This run uses the IHP SG13G2 PDK with a modified .lib file. The gates' delay, capacitance and power values were changed, so the results differ from those of the original IHP SG13G2. The other PDK files (.lef, .gds, wire RC) are unchanged.

==> config.mk <==
export PLATFORM = ihp-sg13g2
export DESIGN_NAME = dm_rmw_bridge
export DESIGN_NICKNAME = d
export VERILOG_FILES = /design/src/rtl/dm_rmw_bridge.sv
export SDC_FILE = /design/constraint.sdc
export NUM_CORES = 1
export LEC_CHECK = 0
export BUFFER_PORTS_ARGS = -buffer_cell sg13g2_buf_2
export CORE_MARGIN = 20
export CORE_UTILIZATION = 50
export CTS_BUF_LIST = sg13g2_buf_8
export CTS_CLUSTER_DIAMETER = 60
export CTS_CLUSTER_SIZE = 6
export DETAILED_ROUTE_END_ITERATION = 12
export GPL_TIMING_DRIVEN = 1
export LIB_FILES = /design/modified/sg13g2_stdcell_typ_1p20V_25C.lib
export PLACE_DENSITY_LB_ADDON = 0.08
export SYNTH_ARGS = -nofsm -noshare
export SYNTH_HDL_FRONTEND = slang
export SYNTH_SLANG_ARGS = --single-unit
==> constraint.sdc <==
create_clock -name clk -period 2 [get_ports clk]
set_input_delay 0.6 -clock clk [delete_from_list [all_inputs] [get_ports clk]]
set_output_delay 0.6 -clock clk [all_outputs]
set_load 0.02 [all_outputs]
==> src/rtl/dm_rmw_bridge.sv <==
// CPU data-memory to single-port SRAM bridge: loads, full-word stores, and
// read-modify-write for partial stores, plus a sticky halt flag and RMW counter.
module dm_rmw_bridge #(
    parameter int ADDR_W = 16,
    parameter int DATA_W = 32
) (
    input  logic              clk,
    input  logic              rst,
    input  logic              req_valid,
    output logic              req_ready,
    input  logic              req_we,
    input  logic [ADDR_W-1:0] req_addr,
    input  logic [3:0]        req_be,
    input  logic [DATA_W-1:0] req_wdata,
    output logic              rsp_valid,
    output logic [DATA_W-1:0] rsp_rdata,
    output logic              sram_w_en,
    output logic [ADDR_W-1:0] sram_address,
    output logic [DATA_W-1:0] sram_write_data,
    input  logic [DATA_W-1:0] sram_read_data,
    output logic              halt,
    output logic [15:0]       rmw_count,
    output logic [2:0]        dbg_state
);

    localparam logic [2:0] S_IDLE    = 3'd0;
    localparam logic [2:0] S_RD_ADDR = 3'd1;
    localparam logic [2:0] S_RD_RESP = 3'd2;
    localparam logic [2:0] S_WR      = 3'd3;
    localparam logic [2:0] S_RMW_RD  = 3'd4;
    localparam logic [2:0] S_RMW_WR  = 3'd5;

    localparam logic [ADDR_W-1:0] HALT_ADDR = ADDR_W'(16'hFFFC);

    logic [2:0]        state_q, state_d;
    logic [ADDR_W-1:0] addr_q, addr_d;
    logic [3:0]        be_q, be_d;
    logic [DATA_W-1:0] wdata_q, wdata_d;
    logic              halt_q, halt_d;
    logic [15:0]       rmw_q, rmw_d;

    logic              accept;
    logic [DATA_W-1:0] merged;
    logic [DATA_W-1:0] wr_data;
    logic              w_en;

    // Handshake: a request transfers on a rising edge where req_valid and
    // req_ready are both 1; req_ready is only high in IDLE out of reset, and
    // the request fields are don't-care once that edge has passed.
    assign req_ready = (state_q == S_IDLE) && rst;
    assign accept    = req_valid && req_ready;

    always_comb begin
        state_d = state_q;
        case (state_q)
            S_IDLE: begin
                if (accept) begin
                    if (!req_we) begin
                        state_d = S_RD_ADDR;
                    end else if (req_be == 4'b1111 || req_be == 4'b0000) begin
                        state_d = S_WR;
                    end else begin
                        state_d = S_RMW_RD;
                    end
                end
            end
            S_RD_ADDR: state_d = S_RD_RESP;
            S_RD_RESP: state_d = S_IDLE;
            S_WR:      state_d = S_IDLE;
            S_RMW_RD:  state_d = S_RMW_WR;
            S_RMW_WR:  state_d = S_IDLE;
            default:   state_d = S_IDLE;
        endcase
    end

    always_comb begin
        addr_d  = addr_q;
        be_d    = be_q;
        wdata_d = wdata_q;
        if (accept) begin
            addr_d  = {req_addr[ADDR_W-1:2], 2'b00};
            be_d    = req_be;
            wdata_d = req_wdata;
        end
    end

    // Read data arrives the cycle after RMW_RD drives the address, i.e. in RMW_WR.
    always_comb begin
        merged = '0;
        for (int i = 0; i < 4; i++) begin
            merged[8*i +: 8] = be_q[i] ? wdata_q[8*i +: 8] : sram_read_data[8*i +: 8];
        end
    end

    always_comb begin
        wr_data = '0;
        w_en    = 1'b0;
        if (state_q == S_WR) begin
            wr_data = wdata_q;
            w_en    = |be_q;
        end else if (state_q == S_RMW_WR) begin
            wr_data = merged;
            w_en    = 1'b1;
        end
    end

    always_comb begin
        halt_d = halt_q;
        if (w_en && addr_q == HALT_ADDR && wr_data[7:0] == 8'hFF) begin
            halt_d = 1'b1;
        end
        rmw_d = rmw_q;
        if (state_q == S_RMW_WR && rmw_q != 16'hFFFF) begin
            rmw_d = rmw_q + 16'd1;
        end
    end

    always_ff @(posedge clk or negedge rst) begin
        if (!rst) begin
            state_q <= S_IDLE;
            addr_q  <= '0;
            be_q    <= '0;
            wdata_q <= '0;
            halt_q  <= 1'b0;
            rmw_q   <= '0;
        end else begin
            state_q <= state_d;
            addr_q  <= addr_d;
            be_q    <= be_d;
            wdata_q <= wdata_d;
            halt_q  <= halt_d;
            rmw_q   <= rmw_d;
        end
    end

    assign rsp_valid       = (state_q == S_RD_RESP) || (state_q == S_WR) || (state_q == S_RMW_WR);
    assign rsp_rdata       = (state_q == S_RD_RESP) ? sram_read_data : '0;
    assign sram_w_en       = w_en;
    assign sram_address    = addr_q;
    assign sram_write_data = wr_data;
    assign halt            = halt_q;
    assign rmw_count       = rmw_q;
    assign dbg_state       = state_q;

endmodule

==> ihp-sg13g2_excerpts/config.mk <==
# Some lines of ihp-sg13g2/config.mk
# The design's config.mk overrides what is set with ?=.
export DONT_USE_CELLS += \
sg13g2_lgcp_1 \
sg13g2_sighold \
sg13g2_slgcp_1 \
sg13g2_dfrbp_2
export IO_PLACER_V ?= Metal2
export IO_PLACER_H ?= Metal3
export MIN_ROUTING_LAYER    ?= Metal2
export MAX_ROUTING_LAYER    ?= Metal5
==> ihp-sg13g2_excerpts/tech.lef <==
# Some lines of ihp-sg13g2/lef/sg13g2_tech.lef
LAYER Metal1
  TYPE ROUTING ;
  DIRECTION HORIZONTAL ;
  PITCH 0.42 ;
  WIDTH 0.16 ;
END Metal1
LAYER Metal2
  TYPE ROUTING ;
  DIRECTION VERTICAL ;
  PITCH 0.48 ;
  WIDTH 0.20 ;
END Metal2
LAYER Metal3
  TYPE ROUTING ;
  DIRECTION HORIZONTAL ;
  PITCH 0.42 ;
  WIDTH 0.20 ;
END Metal3
LAYER Metal4
  TYPE ROUTING ;
  DIRECTION VERTICAL ;
  PITCH 0.48 ;
  WIDTH 0.20 ;
END Metal4
LAYER Metal5
  TYPE ROUTING ;
  DIRECTION HORIZONTAL ;
  PITCH 0.42 ;
  WIDTH 0.20 ;
END Metal5
# Some lines of ihp-sg13g2/lef/sg13g2_stdcell.lef
SITE CoreSite
  CLASS CORE ;
  SIZE 0.48 BY 3.78 ;
END CoreSite
==> ihp-sg13g2_excerpts/setRC.tcl <==
# Some lines of ihp-sg13g2/setRC.tcl
# kohm/um and pF/um, for estimates until the routed wires are extracted.
set_layer_rc -layer Metal2 -resistance 2.53519E-03 -capacitance 1.69121E-04
set_layer_rc -layer Metal3 -resistance 1.54329E-03 -capacitance 1.82832E-04
set_layer_rc -layer Metal4 -resistance 6.31424E-04 -capacitance 1.66454E-04
set_layer_rc -layer Metal5 -resistance 6.84051E-04 -capacitance 8.57431E-05
set_wire_rc -signal -resistance 2.07259E-03 -capacitance 1.73072E-04
set_wire_rc -clock -resistance 2.48603E-03 -capacitance 1.44812E-04
==> ihp-sg13g2_excerpts/modified/cells.lib <==
/* modified .lib: these are not the original PDK's values */
/* Excerpt of the modified library that the flow read. It holds, for a selection of cell families,
   the type with the most instances after synthesis of the first run. It also covers part of the
   worst setup path after synthesis of the first run. Some of that path's arcs have their delay
   table, with only the index points near the path's slews and loads. Of an arc's conditions, only
   those that set its delay on the path are kept. Further tables are examples, with their first few
   index points only. Other cells, attributes and tables are omitted. */
/* /design/modified/sg13g2_stdcell_typ_1p20V_25C.lib (modified) */
library (sg13g2_stdcell_typ_1p20V_25C) {
  delay_model : table_lookup;
  capacitive_load_unit (1,pf);
  leakage_power_unit : "1pW";
  time_unit : "1ns";
  voltage_unit : "1V";
  input_threshold_pct_fall : 50;
  input_threshold_pct_rise : 50;
  nom_voltage : 1.2;
  output_threshold_pct_fall : 50;
  output_threshold_pct_rise : 50;
  slew_lower_threshold_pct_fall : 20;
  slew_lower_threshold_pct_rise : 20;
  slew_upper_threshold_pct_fall : 80;
  slew_upper_threshold_pct_rise : 80;
  power_lut_template (POWER_7x7ds1) {
    variable_1 : input_transition_time;
    variable_2 : total_output_net_capacitance;
  }
  lu_table_template (TIMING_DELAY_7x7ds1) {
    variable_1 : input_net_transition;
    variable_2 : total_output_net_capacitance;
  }
  power_lut_template (passive_POWER_7x1ds1) {
    variable_1 : input_transition_time;
  }
  cell (sg13g2_a22oi_1) {
    area : 10.8486;
    cell_leakage_power : 181.913;
    pin (Y) {
      direction : "output";
      function : "!((A1*A2)+(B1*B2))";
      timing () {
        related_pin : "A1";
        timing_sense : negative_unate;
        timing_type : combinational;
        cell_rise (TIMING_DELAY_7x7ds1) {
          index_1 ("0.0186, 0.0966");
          index_2 ("0.001, 0.0234");
          values ( \
            "0.0567791, 0.194827", \
            "0.0861294, 0.229799" \
          );
        }
      }
      internal_power () {
        related_pin : "B2";
        rise_power (POWER_7x7ds1) {
          index_1 ("0.0186, 0.0966, 0.174");
          index_2 ("0.001, 0.0234, 0.039");
          values ( \
            "0.00388742, 0.0042545, 0.00423678", \
            "0.00348961, 0.00391481, 0.00400557", \
            "0.00356833, 0.00388565, 0.00387283" \
          );
        }
      }
    }
    pin (A1) {
      direction : "input";
      capacitance : 0.00294843;
    }
    pin (A2) {
      direction : "input";
      capacitance : 0.00294091;
    }
    pin (B1) {
      direction : "input";
      capacitance : 0.00288598;
    }
    pin (B2) {
      direction : "input";
      capacitance : 0.00286462;
    }
  }
  cell (sg13g2_and2_1) {
    area : 9.072;
    cell_leakage_power : 180.269;
    pin (X) {
      direction : "output";
      function : "(A*B)";
      timing () {
        related_pin : "B";
        timing_sense : positive_unate;
        timing_type : combinational;
        cell_rise (TIMING_DELAY_7x7ds1) {
          index_1 ("0.3294, 0.6408");
          index_2 ("0.001, 0.0234, 0.039");
          values ( \
            "0.182384, 0.269675, 0.321589", \
            "0.231925, 0.328423, 0.379781" \
          );
        }
      }
    }
    pin (A) {
      direction : "input";
      capacitance : 0.00294937;
    }
    pin (B) {
      direction : "input";
      capacitance : 0.0029419;
    }
  }
  cell (sg13g2_buf_1) {
    area : 7.2576;
    cell_leakage_power : 110.317;
    pin (X) {
      direction : "output";
      function : "A";
    }
    pin (A) {
      direction : "input";
      capacitance : 0.00228602;
    }
  }
  cell (sg13g2_buf_4) {
    area : 14.5152;
    pin (X) {
      direction : "output";
      function : "A";
      timing () {
        related_pin : "A";
        timing_sense : positive_unate;
        timing_type : combinational;
        cell_rise (TIMING_DELAY_7x7ds1) {
          index_1 ("0.0186, 0.0966");
          index_2 ("0.001, 0.0936, 0.156");
          values ( \
            "0.0673196, 0.139148, 0.180969", \
            "0.106934, 0.179886, 0.22149" \
          );
        }
      }
    }
    pin (A) {
      direction : "input";
      capacitance : 0.00373917;
    }
  }
  cell (sg13g2_dfrbpq_1) {
    area : 48.9888;
    cell_leakage_power : 530.937;
    pin (Q) {
      direction : "output";
      function : "IQ";
      timing () {
        related_pin : "CLK";
        timing_sense : non_unate;
        timing_type : rising_edge;
        cell_rise (TIMING_DELAY_7x7ds1) {
          index_1 ("0.0186, 0.0966");
          index_2 ("0.001, 0.0234");
          values ( \
            "0.106292, 0.150658", \
            "0.13184, 0.176597" \
          );
        }
      }
    }
    pin (CLK) {
      direction : "input";
      capacitance : 0.00232653;
      internal_power () {
        rise_power (passive_POWER_7x1ds1) {
          index_1 ("0.0186, 0.0966, 0.174");
          values ( \
            "0.0117096, 0.0113001, 0.0113281" \
          );
        }
      }
    }
    pin (D) {
      direction : "input";
      capacitance : 0.00119248;
    }
    pin (RESET_B) {
      direction : "input";
      capacitance : 0.00427279;
    }
    ff (IQ,IQN) {
      clear : "RESET_B'";
      clocked_on : "CLK";
      next_state : "D";
    }
  }
  cell (sg13g2_inv_1) {
    area : 5.4432;
    cell_leakage_power : 78.754;
    pin (Y) {
      direction : "output";
      function : "!(A)";
      timing () {
        related_pin : "A";
        timing_sense : negative_unate;
        timing_type : combinational;
        cell_fall (TIMING_DELAY_7x7ds1) {
          index_1 ("0.0186, 0.0966, 0.174");
          index_2 ("0.001, 0.0234");
          values ( \
            "0.014714, 0.0533897", \
            "0.0293663, 0.087209", \
            "0.037301, 0.112402" \
          );
        }
      }
    }
    pin (A) {
      direction : "input";
      capacitance : 0.00263805;
    }
  }
  cell (sg13g2_mux2_1) {
    area : 18.144;
    cell_leakage_power : 371.972;
    pin (X) {
      direction : "output";
      function : "(!S*A0)+(S*A1)";
      timing () {
        related_pin : "S";
        timing_sense : negative_unate;
        timing_type : combinational;
        when : "(A0 * !A1)";
        cell_fall (TIMING_DELAY_7x7ds1) {
          index_1 ("0.0186, 0.0966");
          index_2 ("0.001, 0.0234");
          values ( \
            "0.0956388, 0.141232", \
            "0.118674, 0.164218" \
          );
        }
      }
      internal_power () {
        related_pin : "S";
        rise_power (POWER_7x7ds1) {
          index_1 ("0.0186, 0.0966, 0.174");
          index_2 ("0.001, 0.0234");
          values ( \
            "0.00989368, 0.0103085", \
            "0.00979412, 0.0101879", \
            "0.00976011, 0.0100768" \
          );
        }
      }
    }
    pin (A0) {
      direction : "input";
      capacitance : 0.00225225;
    }
    pin (A1) {
      direction : "input";
      capacitance : 0.00233653;
    }
    pin (S) {
      direction : "input";
      capacitance : 0.00409075;
    }
  }
  cell (sg13g2_nand2_1) {
    area : 7.2576;
    cell_leakage_power : 119.431;
    pin (Y) {
      direction : "output";
      function : "!(A*B)";
      timing () {
        related_pin : "A";
        timing_sense : negative_unate;
        timing_type : combinational;
        cell_rise (TIMING_DELAY_7x7ds1) {
          index_1 ("0.0186, 0.0966");
          index_2 ("0.001, 0.0234");
          values ( \
            "0.0168113, 0.0642766", \
            "0.0323421, 0.0958396" \
          );
        }
      }
    }
    pin (A) {
      direction : "input";
      capacitance : 0.00297251;
    }
    pin (B) {
      direction : "input";
      capacitance : 0.00306746;
    }
  }
  cell (sg13g2_nor2_1) {
    area : 7.2576;
    cell_leakage_power : 85.4112;
    pin (Y) {
      direction : "output";
      function : "!(A+B)";
    }
    pin (A) {
      direction : "input";
      capacitance : 0.0031319;
    }
    pin (B) {
      direction : "input";
      capacitance : 0.00300663;
    }
  }
  cell (sg13g2_nor4_1) {
    area : 10.8864;
    pin (Y) {
      direction : "output";
      function : "!(A+B+C+D)";
      timing () {
        related_pin : "D";
        timing_sense : negative_unate;
        timing_type : combinational;
        cell_rise (TIMING_DELAY_7x7ds1) {
          index_1 ("0.0186, 0.0966");
          index_2 ("0.0234, 0.039");
          values ( \
            "0.303209, 0.466442", \
            "0.325882, 0.489878" \
          );
        }
      }
    }
    pin (A) {
      direction : "input";
      capacitance : 0.00307635;
    }
    pin (B) {
      direction : "input";
      capacitance : 0.00309309;
    }
    pin (C) {
      direction : "input";
      capacitance : 0.0030615;
    }
    pin (D) {
      direction : "input";
      capacitance : 0.00291757;
    }
  }
  cell (sg13g2_o21ai_1) {
    area : 9.072;
    cell_leakage_power : 179.829;
    pin (Y) {
      direction : "output";
      function : "!((A1+A2)*B1)";
      timing () {
        related_pin : "A1";
        timing_sense : negative_unate;
        timing_type : combinational;
        cell_rise (TIMING_DELAY_7x7ds1) {
          index_1 ("0.0186, 0.0966, 0.174");
          index_2 ("0.001, 0.0234, 0.039");
          values ( \
            "0.0454522, 0.152066, 0.225069", \
            "0.0648368, 0.174102, 0.247297", \
            "0.0774411, 0.19296, 0.266423" \
          );
        }
      }
    }
    pin (A1) {
      direction : "input";
      capacitance : 0.00316926;
    }
    pin (A2) {
      direction : "input";
      capacitance : 0.00314016;
    }
    pin (B1) {
      direction : "input";
      capacitance : 0.00301705;
    }
  }
  cell (sg13g2_or4_1) {
    area : 14.5152;
    cell_leakage_power : 132.797;
    pin (X) {
      direction : "output";
      function : "(A+B+C+D)";
      timing () {
        related_pin : "A";
        timing_sense : positive_unate;
        timing_type : combinational;
        cell_rise (TIMING_DELAY_7x7ds1) {
          index_1 ("0.0186, 0.0966, 0.174");
          index_2 ("0.001, 0.0234, 0.039");
          values ( \
            "0.051338, 0.104265, 0.137846", \
            "0.0840788, 0.13689, 0.170482", \
            "0.106703, 0.160453, 0.193922" \
          );
        }
      }
    }
    pin (A) {
      direction : "input";
      capacitance : 0.00261373;
    }
    pin (B) {
      direction : "input";
      capacitance : 0.00252212;
    }
    pin (C) {
      direction : "input";
      capacitance : 0.00248903;
    }
    pin (D) {
      direction : "input";
      capacitance : 0.00240611;
    }
  }
  cell (sg13g2_tielo) {
    area : 7.2576;
    cell_leakage_power : 97.7631;
    pin (L_LO) {
      direction : "output";
      function : "0";
    }
  }
  cell (sg13g2_xnor2_1) {
    area : 14.5152;
    cell_leakage_power : 216.191;
    pin (Y) {
      direction : "output";
      function : "!(A^B)";
      timing () {
        related_pin : "A";
        timing_sense : non_unate;
        timing_type : combinational;
        cell_rise (TIMING_DELAY_7x7ds1) {
          index_1 ("0.0186, 0.0966, 0.174");
          index_2 ("0.001, 0.0234, 0.039");
          values ( \
            "0.0359014, 0.123034, 0.182389", \
            "0.0540789, 0.144265, 0.20386", \
            "0.0653712, 0.162602, 0.222712" \
          );
        }
      }
    }
    pin (A) {
      direction : "input";
      capacitance : 0.00607153;
    }
    pin (B) {
      direction : "input";
      capacitance : 0.00549537;
    }
  }
}
(results with the modified .lib)
-- Use of the excerpt's cells after synthesis of the first run
- cells by type (library cell ; count ; area of all instances (um^2)):
    mux2_1 ; 83 ; 1506.0
    dfrbpq_1 ; 70 ; 3429.2
    nor2_1 ; 37 ; 268.5
    and2_1 ; 35 ; 317.5
    a22oi_1 ; 32 ; 347.2
    buf_1 ; 17 ; 123.4
    nand2_1 ; 14 ; 101.6
    xnor2_1 ; 8 ; 116.1
    buf_4 ; 5 ; 72.6
    nor4_1 ; 4 ; 43.5
    inv_1 ; 4 ; 21.8
    or4_1 ; 2 ; 29.0
    o21ai_1 ; 1 ; 9.1
    tielo ; 1 ; 7.3
    other types (14) ; 48 ; 515.3
    all cells ; 361 ; 6908.0

-- Worst setup path after synthesis of the first run, arc by arc
Ideal clock, no wire load.
- kind: input to register
- arrival at the input port: 0.6000 ns
- arcs (library cell ; timing arc ; edges ; input transition (ns) ; fanout ; load capacitance (pF) ; arc delay (ns)):
    inv_1 ; A -> Y ; rise -> fall ; 0.0000 ; 1 ; 0.0028 ; 0.0140
    nor4_1 ; D -> Y ; fall -> rise ; 0.0090 ; 3 ; 0.0262 ; 0.3296
    and2_1 ; B -> X ; rise -> rise ; 0.4335 ; 1 ; 0.0027 ; 0.2058
    buf_2 ; A -> X ; rise -> rise ; 0.0435 ; 7 ; 0.0264 ; 0.1018
    buf_4 ; A -> X ; rise -> rise ; 0.0618 ; 10 ; 0.0413 ; 0.1208
    mux2_1 ; S -> X ; rise -> fall ; 0.0556 ; 1 ; 0.0012 ; 0.1070
- arrival time: 1.4790 ns
- required time: 1.9193 ns
- path slack: 0.4403 ns

(results with the modified .lib)
==> results.json, run 1 <==
{
  "status": "finished, violations left",
  "violations": "max-fanout violations",
  "regToRegStartpoint": "dbg_state[1]",
  "clock_latency_ps": 210,
  "core-area_sq_um": 13300,
  "drt-metal2-wl_microns": 8590,
  "reg2reg_depth": 7,
  "fin_total_pwr_mw": 7.04,
  "grt_pass1_vias": 3615,
  "dpl_cell_area_sq_um": 8680,
  "yosys_warnings": 1,
  "cts_tree": "built",
  "initial_core_util_pct": 52.0,
  "cpPeakStageDelay_ps": 240,
  "rows": 30,
  "use_metal2_pct": 21.6,
  "multiInputGateArea_sq_um": 3190,
  "maxCapViolCount": 0,
  "grtUsageTotal_pct": 9.16,
  "worstReg2RegEnd": "halt",
  "cp_data_arrival_time_ps": 1260,
  "clock_skew_ps": 2.77,
  "grt_overflow": 0,
  "drc_errors": 0,
  "critical_path_depth": 6,
  "vias": 3287,
  "crit_type": "flop to output pin",
  "cts_buffer_depth": 2,
  "peakVddDrop_uv": 15200,
  "utilization_pct": 68.8,
  "hold_viol": 0,
  "grt_use_metal3_pct": 15.6,
  "crit_chain": "nor2b_1, and2_1, buf_2, buf_1, and2_1, buf_2",
  "wl_metal3_microns": 8080,
  "drt_iter0_drc": 109,
  "crit_buf_inv": 3,
  "ioPinCount": 191,
  "synth_compound_area_share_pct": 6.00,
  "fmax_mhz": 537,
  "area.sequential_sq_um": 3430,
  "insertedDiodeCount": 0,
  "crit_end": "rsp_rdata[30]",
  "min_period_over_period_pct": 93.1,
  "cts_hold_buffers": 0,
  "fin_area_sq_um": 9140,
  "grt.busiest_layer": "Metal2",
  "startpoint": "dbg_state[1]",
  "rsz0062_at_grt": "no",
  "antenna_found_initial": 0,
  "critical_path.endpoint_type": "output pin",
  "yosys.area_share.xor_xnor_pct": 2.31,
  "synth.distinct_cells": 28,
  "grt_max_degree": 17,
  "place.gp.congestion": 0.585,
  "synth_seq_cells": 70,
  "fin_nets": 671,
  "avgViaCountPerCell": 5.56,
  "setup_viol": 0,
  "wl_microns": 16900,
  "tightest_slew_ps": 245,
  "cp-start-kind": "flop",
  "cts_buffers": 17,
  "hold_path.class": "flop to flop",
  "cp_top_family": "simple AND/OR/NAND/NOR gates",
  "syn_avg_cell_area_sq_um": 19.1,
  "critPathSlowestCell": "and2_1",
  "hpwl_microns": 14000,
  "metal4WireLength_microns": 267,
  "mostFrequentLayoutCell": "buf_2",
  "synth_cells": 361,
  "synthMuxAreaShare_pct": 21.8,
  "period_minus_slack_ps": 1860,
  "fillerInstances": 648,
  "cp.required_ps": 1400,
  "n_tap_cell": 0,
  "htree_levels": 4,
  "grt_pass1_wl_microns": 25000,
  "layout_common_cells": "189 x buf_2, 83 x mux2_1, 70 x dfrbpq_1",
  "portBuffers": 186,
  "root_buffer": "buf_8",
  "synth-simple-area-share_pct": 16.0,
  "reg2reg_slack_ps": 820,
  "wire_per_inst_microns": 28.7,
  "hold_ws_ps": 191,
  "ys_seq_area_share_pct": 49.6,
  "area_growth_pct": 32.2,
  "netlist_area_sq_um": 6910,
  "dr.pass1.iters": 4,
  "cp_max_fo": 8,
  "drv_slew": 0,
  "powerDensity_nw_per_um2": 771,
  "drv_fanout": 1,
  "clkTransAtPathRegs_ps": 30,
  "fin_tns_setup_ps": 0,
  "die_h_microns": 158,
  "ant_nets": 0,
  "synth_comb_area_leader": "multiplexers",
  "dieArea_sq_um": 24800,
  "postCtsSetupBuffers": 0,
  "die_x_microns": 158,
  "grt_use_metal4_pct": 0,
  "relSlewSlack_pct": 90.2,
  "clock-sinks": 70,
  "drive_above_1_share_pct": 35.4,
  "p_leak_nw": 472
}
[cell families after synthesis]
kind of cell	after synthesis
AO/OA/AOI/OAI	39
XOR/XNOR	11
buffers and inverters	32
flip-flops	70
multiplexers	83
other	1
AND/OR/NAND/NOR	125
[worst reg2reg max path, stage delays in order, from the launching register on]
cell      delay, ps
dfrbpq_1        150
nor2b_1         110
buf_1           160
buf_1           190
a22oi_1         140
nor4_1          190
nand4_1         120
nand2b_1         40
[through the flow]
stage                     instances  setup WS [ps]
after floorplan                 362            440
after global placement          564            340
after detailed placement        564            303
after CTS                       591           72.1
after global routing            591           9.94
final                           591            138
[Yosys cell counts]
cell type	count	area, sq um
nand2_1	14	102
buf_1	17	123
nand4_1	8	87.1
nor4_2	1	21.8
a22oi_1	32	347
nor3_1	5	45.4
xnor2_1	8	116
a21o_1	1	12.7
nor2_1	37	269
o21ai_1	1	9.07
buf_2	5	45.4
and2_1	35	318
nor2b_2	1	12.7
or4_1	2	29.0
nand3b_1	1	12.7
a21oi_1	5	45.4
buf_4	5	72.6
nor2b_1	4	36.3
dfrbpq_1	70	3430
inv_1	4	21.8
buf_8	1	23.6
tielo	1	7.26
nor4_1	4	43.5
and3_1	3	38.1
nand2b_1	4	36.3
nand3_1	6	54.4
xor2_1	3	43.5
mux2_1	83	1510
[per-layer routing]
layer   part of all wire [%]  vias to the layer above
Metal1                     -                     1779
Metal4                   1.6                        2
Metal3                    48                       47
Metal2                    51                     1459
Metal5                 0.024                        -
[sequential cells by signal, indices dropped and copies added, names as in the netlist]
name          count
be_q              4
sram_address     14
dbg_state         3
halt              1
wdata_q          32
rmw_count        16
[cell type report]
type,instances,share of cell area [%]
sequential,70,37.5
multi-input combinational,258,34.9
timing repair buffer,230,22.2
clock buffer,17,4.39
clock inverter,10,0.596
inverter,4,0.238
tie,2,0.159
[worst min path at each step]
| stage | to | slack [ps] | from | cells past startpoint |
|---|---|---|---|---|
| 2_1_floorplan | wdata_q[31] | 200 | wdata_q[31] | 1 |
| 3_3_place_gp | rmw_count[3] | 180 | rmw_count[3] | 1 |
| 3_5_place_dp | halt | 190 | halt | 1 |
| 4_1_cts | halt | 190 | halt | 1 |
| 5_1_grt | halt | 200 | halt | 1 |
| 6_report | halt | 190 | halt | 1 |
[repair_timing]
action	4_1_cts	5_1_grt
gates resized for setup	0	1
hold endpoints to repair	0	0
endpoints found under the setup margin	0	8
[where the power goes]
part	switching, mW	total [mW]	internal (mW)
clock	0.363	1.50	1.14
combinational	0.968	2.44	1.47
sequential	0.277	3.10	2.83
total	1.61	7.04	5.44
Note: power is estimated with default switching activity, not from simulation.
==> inputs of run 2 (changes only) <==
CTS_BUF_LIST = sg13g2_buf_2   (was sg13g2_buf_8)
(results with the modified .lib)
==> run 2 against run 1 <==
Against the previous run: clock power down 59%; critical path depth up 1; via count down 1.2%; sequential share of layout area up 0.97 points; global-route usage about the same; the run still ends with max-fanout violations unresolved.
==> results.json, run 2 (same netlist as run 1, synthesis figures left out) <==
{
  "status": "finished, violations left",
  "violations": "max-fanout violations",
  "drive_above_1_share_pct": 36.1,
  "hp-start": "halt",
  "grt_max_degree": 17,
  "root_buffer": "buf_2",
  "critical_path.endpoint_type": "output pin",
  "cts_hold_buffers": 0,
  "wl_microns": 16900,
  "relSlewSlack_pct": 90.0,
  "area_growth_pct": 28.9,
  "antenna_found_initial": 0,
  "initial_core_util_pct": 52.0,
  "dpl.cell_count": 564,
  "fin_cells": 592,
  "fin_nets": 672,
  "cp_data_arrival_time_ps": 1250,
  "clock_latency_ps": 300,
  "reg2reg_slack_ps": 850,
  "peakVddDrop_uv": 10700,
  "fin_area_sq_um": 8910,
  "clock_skew_ps": 9.59,
  "crit_type": "flop to output pin",
  "cts_buffers": 17,
  "ant_nets": 0,
  "clock-sinks": 70,
  "hold_path.class": "flop to flop",
  "die_h_microns": 158,
  "drc_errors": 0,
  "drt_iter0_drc": 120,
  "wire_per_inst_microns": 28.5,
  "portBuffers": 186,
  "die_x_microns": 158,
  "rows": 30,
  "ioPinCount": 191,
  "cp_top_family": "buffers and inverters",
  "crit_chain": "nor2b_1, buf_2, buf_2, buf_2, a22oi_1, nor2_1, buf_2",
  "crit_buf_inv": 4,
  "vias": 3248,
  "tightest_slew_ps": 249,
  "cpPeakStageDelay_ps": 170,
  "place.gp.congestion": 0.585,
  "drv_fanout": 1,
  "dieArea_sq_um": 24800,
  "period_minus_slack_ps": 1850,
  "regToRegStartpoint": "dbg_state[1]",
  "cts_tree": "built",
  "layout_common_cells": "210 x buf_2, 83 x mux2_1, 70 x dfrbpq_1",
  "largest_reg_flops": 32,
  "n_tap_cell": 0,
  "startpoint": "dbg_state[1]",
  "cp_max_fo": 8,
  "cp.required_ps": 1400,
  "cp-start-kind": "flop",
  "insertedDiodeCount": 0,
  "mostFrequentLayoutCell": "buf_2",
  "drv_slew": 0,
  "critPathSlowestCell": "dfrbpq_1",
  "cts_buffer_depth": 2,
  "fin_total_pwr_mw": 6.16,
  "hold_ws_ps": 196,
  "clkTransAtPathRegs_ps": 60,
  "powerDensity_nw_per_um2": 692,
  "cpMostUsedCell": "buf_2",
  "dpl_cell_area_sq_um": 8680,
  "htree_levels": 4,
  "grt_overflow": 0,
  "grt_pass1_vias": 3620,
  "dr.pass1.iters": 4,
  "core-area_sq_um": 13300,
  "fmax_mhz": 540,
  "grt_pass1_wl_microns": 24900,
  "avgViaCountPerCell": 5.49,
  "hpwl_microns": 14000,
  "regMostFlops": "wdata_q",
  "maxCapViolCount": 0,
  "setup_viol": 0,
  "p_leak_nw": 490,
  "min_period_over_period_pct": 92.5,
  "fillerInstances": 663,
  "hold_viol": 0,
  "grtUsageTotal_pct": 9.13
}
[run 2: final timing paths]
check	cells after the start	end
worst max-delay path	7	sram_write_data[16]
worst min-delay path	1	halt
worst max register to register	7	halt
worst min register to register	1	halt
max in group asynchronous	4	sram_address[8]
min in group asynchronous	1	be_q[1]
[run 2: worst reg2reg max path: cells and delay by family, from the launching register on]
| kind | cells | stage delay (ps) |
|---|---|---|
| AO/OA/AOI/OAI | 1 | 140 |
| AND/OR/NAND/NOR | 4 | 470 |
| flip-flops | 1 | 170 |
| buffers and inverters | 2 | 300 |
[run 2: cell type report]
| cell class | instances | area (sq um) | area share [%] |
|---|---|---|---|
| sequential | 70 | 3430 | 38.5 |
| clock inverter | 10 | 54.4 | 0.611 |
| inverter | 4 | 21.8 | 0.244 |
| timing repair buffer | 231 | 2040 | 22.9 |
| tie | 2 | 14.5 | 0.163 |
| multi-input combinational | 258 | 3190 | 35.8 |
| clock buffer | 17 | 154 | 1.73 |
[run 2: metrics by stage]
step,util [%],setup WS [ps],setup TNS [ps]
6_report,67.0,149,0
3_3_place_gp,65.3,340,0
2_1_floorplan,-,440,0
4_1_cts,66.9,16.6,0
5_1_grt,67.0,-2.87,-2.87
3_5_place_dp,65.3,303,0
[run 2: power by group]
group / total (mW) / switching [mW] / internal (mW)
Clock: 0.614 / 0.296 / 0.317
Sequential: 3.09 / 0.277 / 2.81
Combinational: 2.46 / 0.971 / 1.49
Total: 6.16 / 1.54 / 4.62
[run 2: per-layer routing]
| metal | global-route usage [%] | vias up | wire length, microns |
|---|---|---|---|
| Metal5 | 0 | - | 0 |
| Metal4 | 0.355 | 0 | 362 |
| Metal3 | 15.9 | 39 | 8050 |
| Metal2 | 20.9 | 1433 | 8450 |
| Metal1 | - | 1776 | - |
[run 2: timing repair]
action	4_1_cts	5_1_grt
setup buffers	0	1
pin swaps	0	1
setup endpoints to repair	11	22
resized for setup	2	3
==> inputs of run 3 (changes only) <==
SETUP_SLACK_MARGIN = 0.4   (was not set)
SLEW_MARGIN = 20   (was not set)
(results with the modified .lib)
==> run 3 against run 2 <==
Against the previous run: the run still ends with max-fanout violations unresolved; worst hold slack hardly changed; highest routed layer unchanged; fmax is 11% higher; via count is 3.4% higher; sequential share of layout area is 2.4 points lower; largest power group is now combinational cells.
==> results.json, run 3 (same netlist as run 1, synthesis figures left out) <==
{
  "cp_data_arrival_time_ps": 1070,
  "grt_max_degree": 17,
  "drive_above_1_share_pct": 40.3,
  "rows": 30,
  "hold_path.class": "flop to flop",
  "worst_slack_ps": 333,
  "whs_endpoint": "halt",
  "top_layer": "Metal4",
  "dr.pass1.iters": 4,
  "cpMostUsedCell": "buf_8",
  "power.switching_mw": 1.64,
  "grt_pass1_vias": 3661,
  "worstReg2RegEnd": "rmw_count[11]",
  "cp-start-kind": "flop",
  "power.share.combinational_pct": 46.3,
  "metal4WireLength_microns": 270,
  "grt_pass1_wl_microns": 25400,
  "clock_skew_ps": 9.57,
  "min_period_over_period_pct": 83.3,
  "cp_max_fo": 6,
  "startpoint": "dbg_state[1]",
  "fin_area_sq_um": 9500,
  "holdPathStages": 1,
  "tightest_slew_ps": 250,
  "critical_path_depth": 6,
  "fin_nets": 688,
  "vias": 3360,
  "clock-sinks": 70,
  "maxCapViolCount": 0,
  "grtUsageTotal_pct": 9.30,
  "status": "finished, violations left",
  "cts_hold_buffers": 0,
  "area_growth_pct": 37.5,
  "cpPeakStageDelay_ps": 160,
  "regToRegStartpoint": "dbg_state[2]",
  "initial_core_util_pct": 52.0,
  "portBuffers": 186,
  "p_sw_share_pct": 23.8,
  "seqPwrFrac_pct": 44.8,
  "drc_errors": 0,
  "setup_viol": 0,
  "reg2reg_slack_ps": 810,
  "drt-metal2-wl_microns": 8830,
  "ant_nets": 0,
  "cp_top_family": "simple AND/OR/NAND/NOR gates",
  "clkTransAtPathRegs_ps": 60,
  "crit_type": "flop to output pin",
  "place.gp.congestion": 0.585,
  "p_leak_nw": 449,
  "drv_slew": 0,
  "regMostFlops": "wdata_q",
  "layout_common_cells": "209 x buf_2, 83 x mux2_1, 68 x dfrbpq_1",
  "cts_buffers": 17,
  "cell_internal_pwr_mw": 5.25,
  "antenna_found_initial": 0,
  "grt_overflow": 0,
  "root_buffer": "buf_2",
  "core-area_sq_um": 13300,
  "critPathSlowestCell": "and2_2",
  "n_tap_cell": 0,
  "rsz0062_at_grt": "yes",
  "relSlewSlack_pct": 90.0,
  "wl_metal3_microns": 8240,
  "wl_microns": 17300,
  "clkPwrFrac_pct": 8.9,
  "wire_per_inst_microns": 28.5,
  "fin_tns_setup_ps": 0,
  "die_x_microns": 158,
  "cp.required_ps": 1400,
  "violations": "max-fanout violations",
  "insertedDiodeCount": 0,
  "dieArea_sq_um": 24800,
  "powerDensity_nw_per_um2": 725,
  "avgViaCountPerCell": 5.53,
  "dpl_cell_area_sq_um": 8680,
  "hold_viol": 0,
  "die_h_microns": 158,
  "drt_iter0_drc": 102,
  "crit_chain": "nor2b_2, and2_2, buf_8, buf_8, and2_1, buf_2",
  "cts_tree": "built",
  "peakVddDrop_uv": 12100,
  "place_ws_ps": 303,
  "clock_latency_ps": 300,
  "reg2reg_depth": 6,
  "cts_buffer_depth": 2,
  "htree_levels": 4,
  "critical_path.endpoint_type": "output pin",
  "utilization_pct": 71.5,
  "crit_buf_inv": 3,
  "largest_reg_flops": 32,
  "ioPinCount": 191,
  "period_minus_slack_ps": 1670,
  "fmax_mhz": 600,
  "drv_fanout": 1,
  "mostFrequentLayoutCell": "buf_2",
  "hp-start": "halt",
  "hpwl_microns": 14000
}
run 3: final cells by class:
class / instances / area, sq um
clock buffers: 17 / 154
repair buffers: 247 / 2600
clock inverters: 10 / 54.4
flip-flops and latches: 70 / 3430
multi-input cells: 258 / 3220
inverters: 4 / 21.8
fillers: 611 / 3780
tie cells: 2 / 14.5
run 3: power groups by stage:
stage	Clock, mW	Sequential [mW]	Combinational, mW
final	0.614	3.09	3.19
after global routing	0.677	3.13	3.37
after CTS	0.624	3.09	2.91
after detailed placement	0	3.12	2.44
after global placement	0	3.10	2.40
after floorplan	0	3.13	1.50
run 3: what timing repair did:
| item | CTS | global route |
|---|---|---|
| setup buffers | 11 | 6 |
| resized for setup | 51 | 23 |
| pin swaps | 31 | 22 |
| endpoints found under the setup margin | 66 | 67 |
run 3: how the worst max path moves through the flow:
stage	to	slack (ps)
floorplan	be_q[2]	440
global placement	sram_write_data[13]	340
detailed placement	sram_write_data[19]	300
CTS	sram_write_data[19]	340
global route	rsp_rdata[11]	240
finish	rsp_rdata[12]	330
run 3: worst register-to-register path, stage delays in order, from the launching register on:
cell and delay (ps):
dfrbpq_2 140, buf_1 120, nand3b_1 150, nor4_2 230, nor2b_2 220, and3_1 190
xor2_1 60
run 3: layer usage:
layer   vias up  GRT usage [%]
Metal1     1814              -
Metal2     1504           21.6
Metal3       42           16.0
Metal4        0          0.243
Metal5        -              0
run 3: metrics by stage:
step	hold WS [ps]	power (mW)	cells
6_report	196	6.89	608
5_1_grt	210	7.18	608
4_1_cts	197	6.62	602
3_5_place_dp	190	5.56	564
3_3_place_gp	185	5.49	564
2_1_floorplan	199	4.63	362
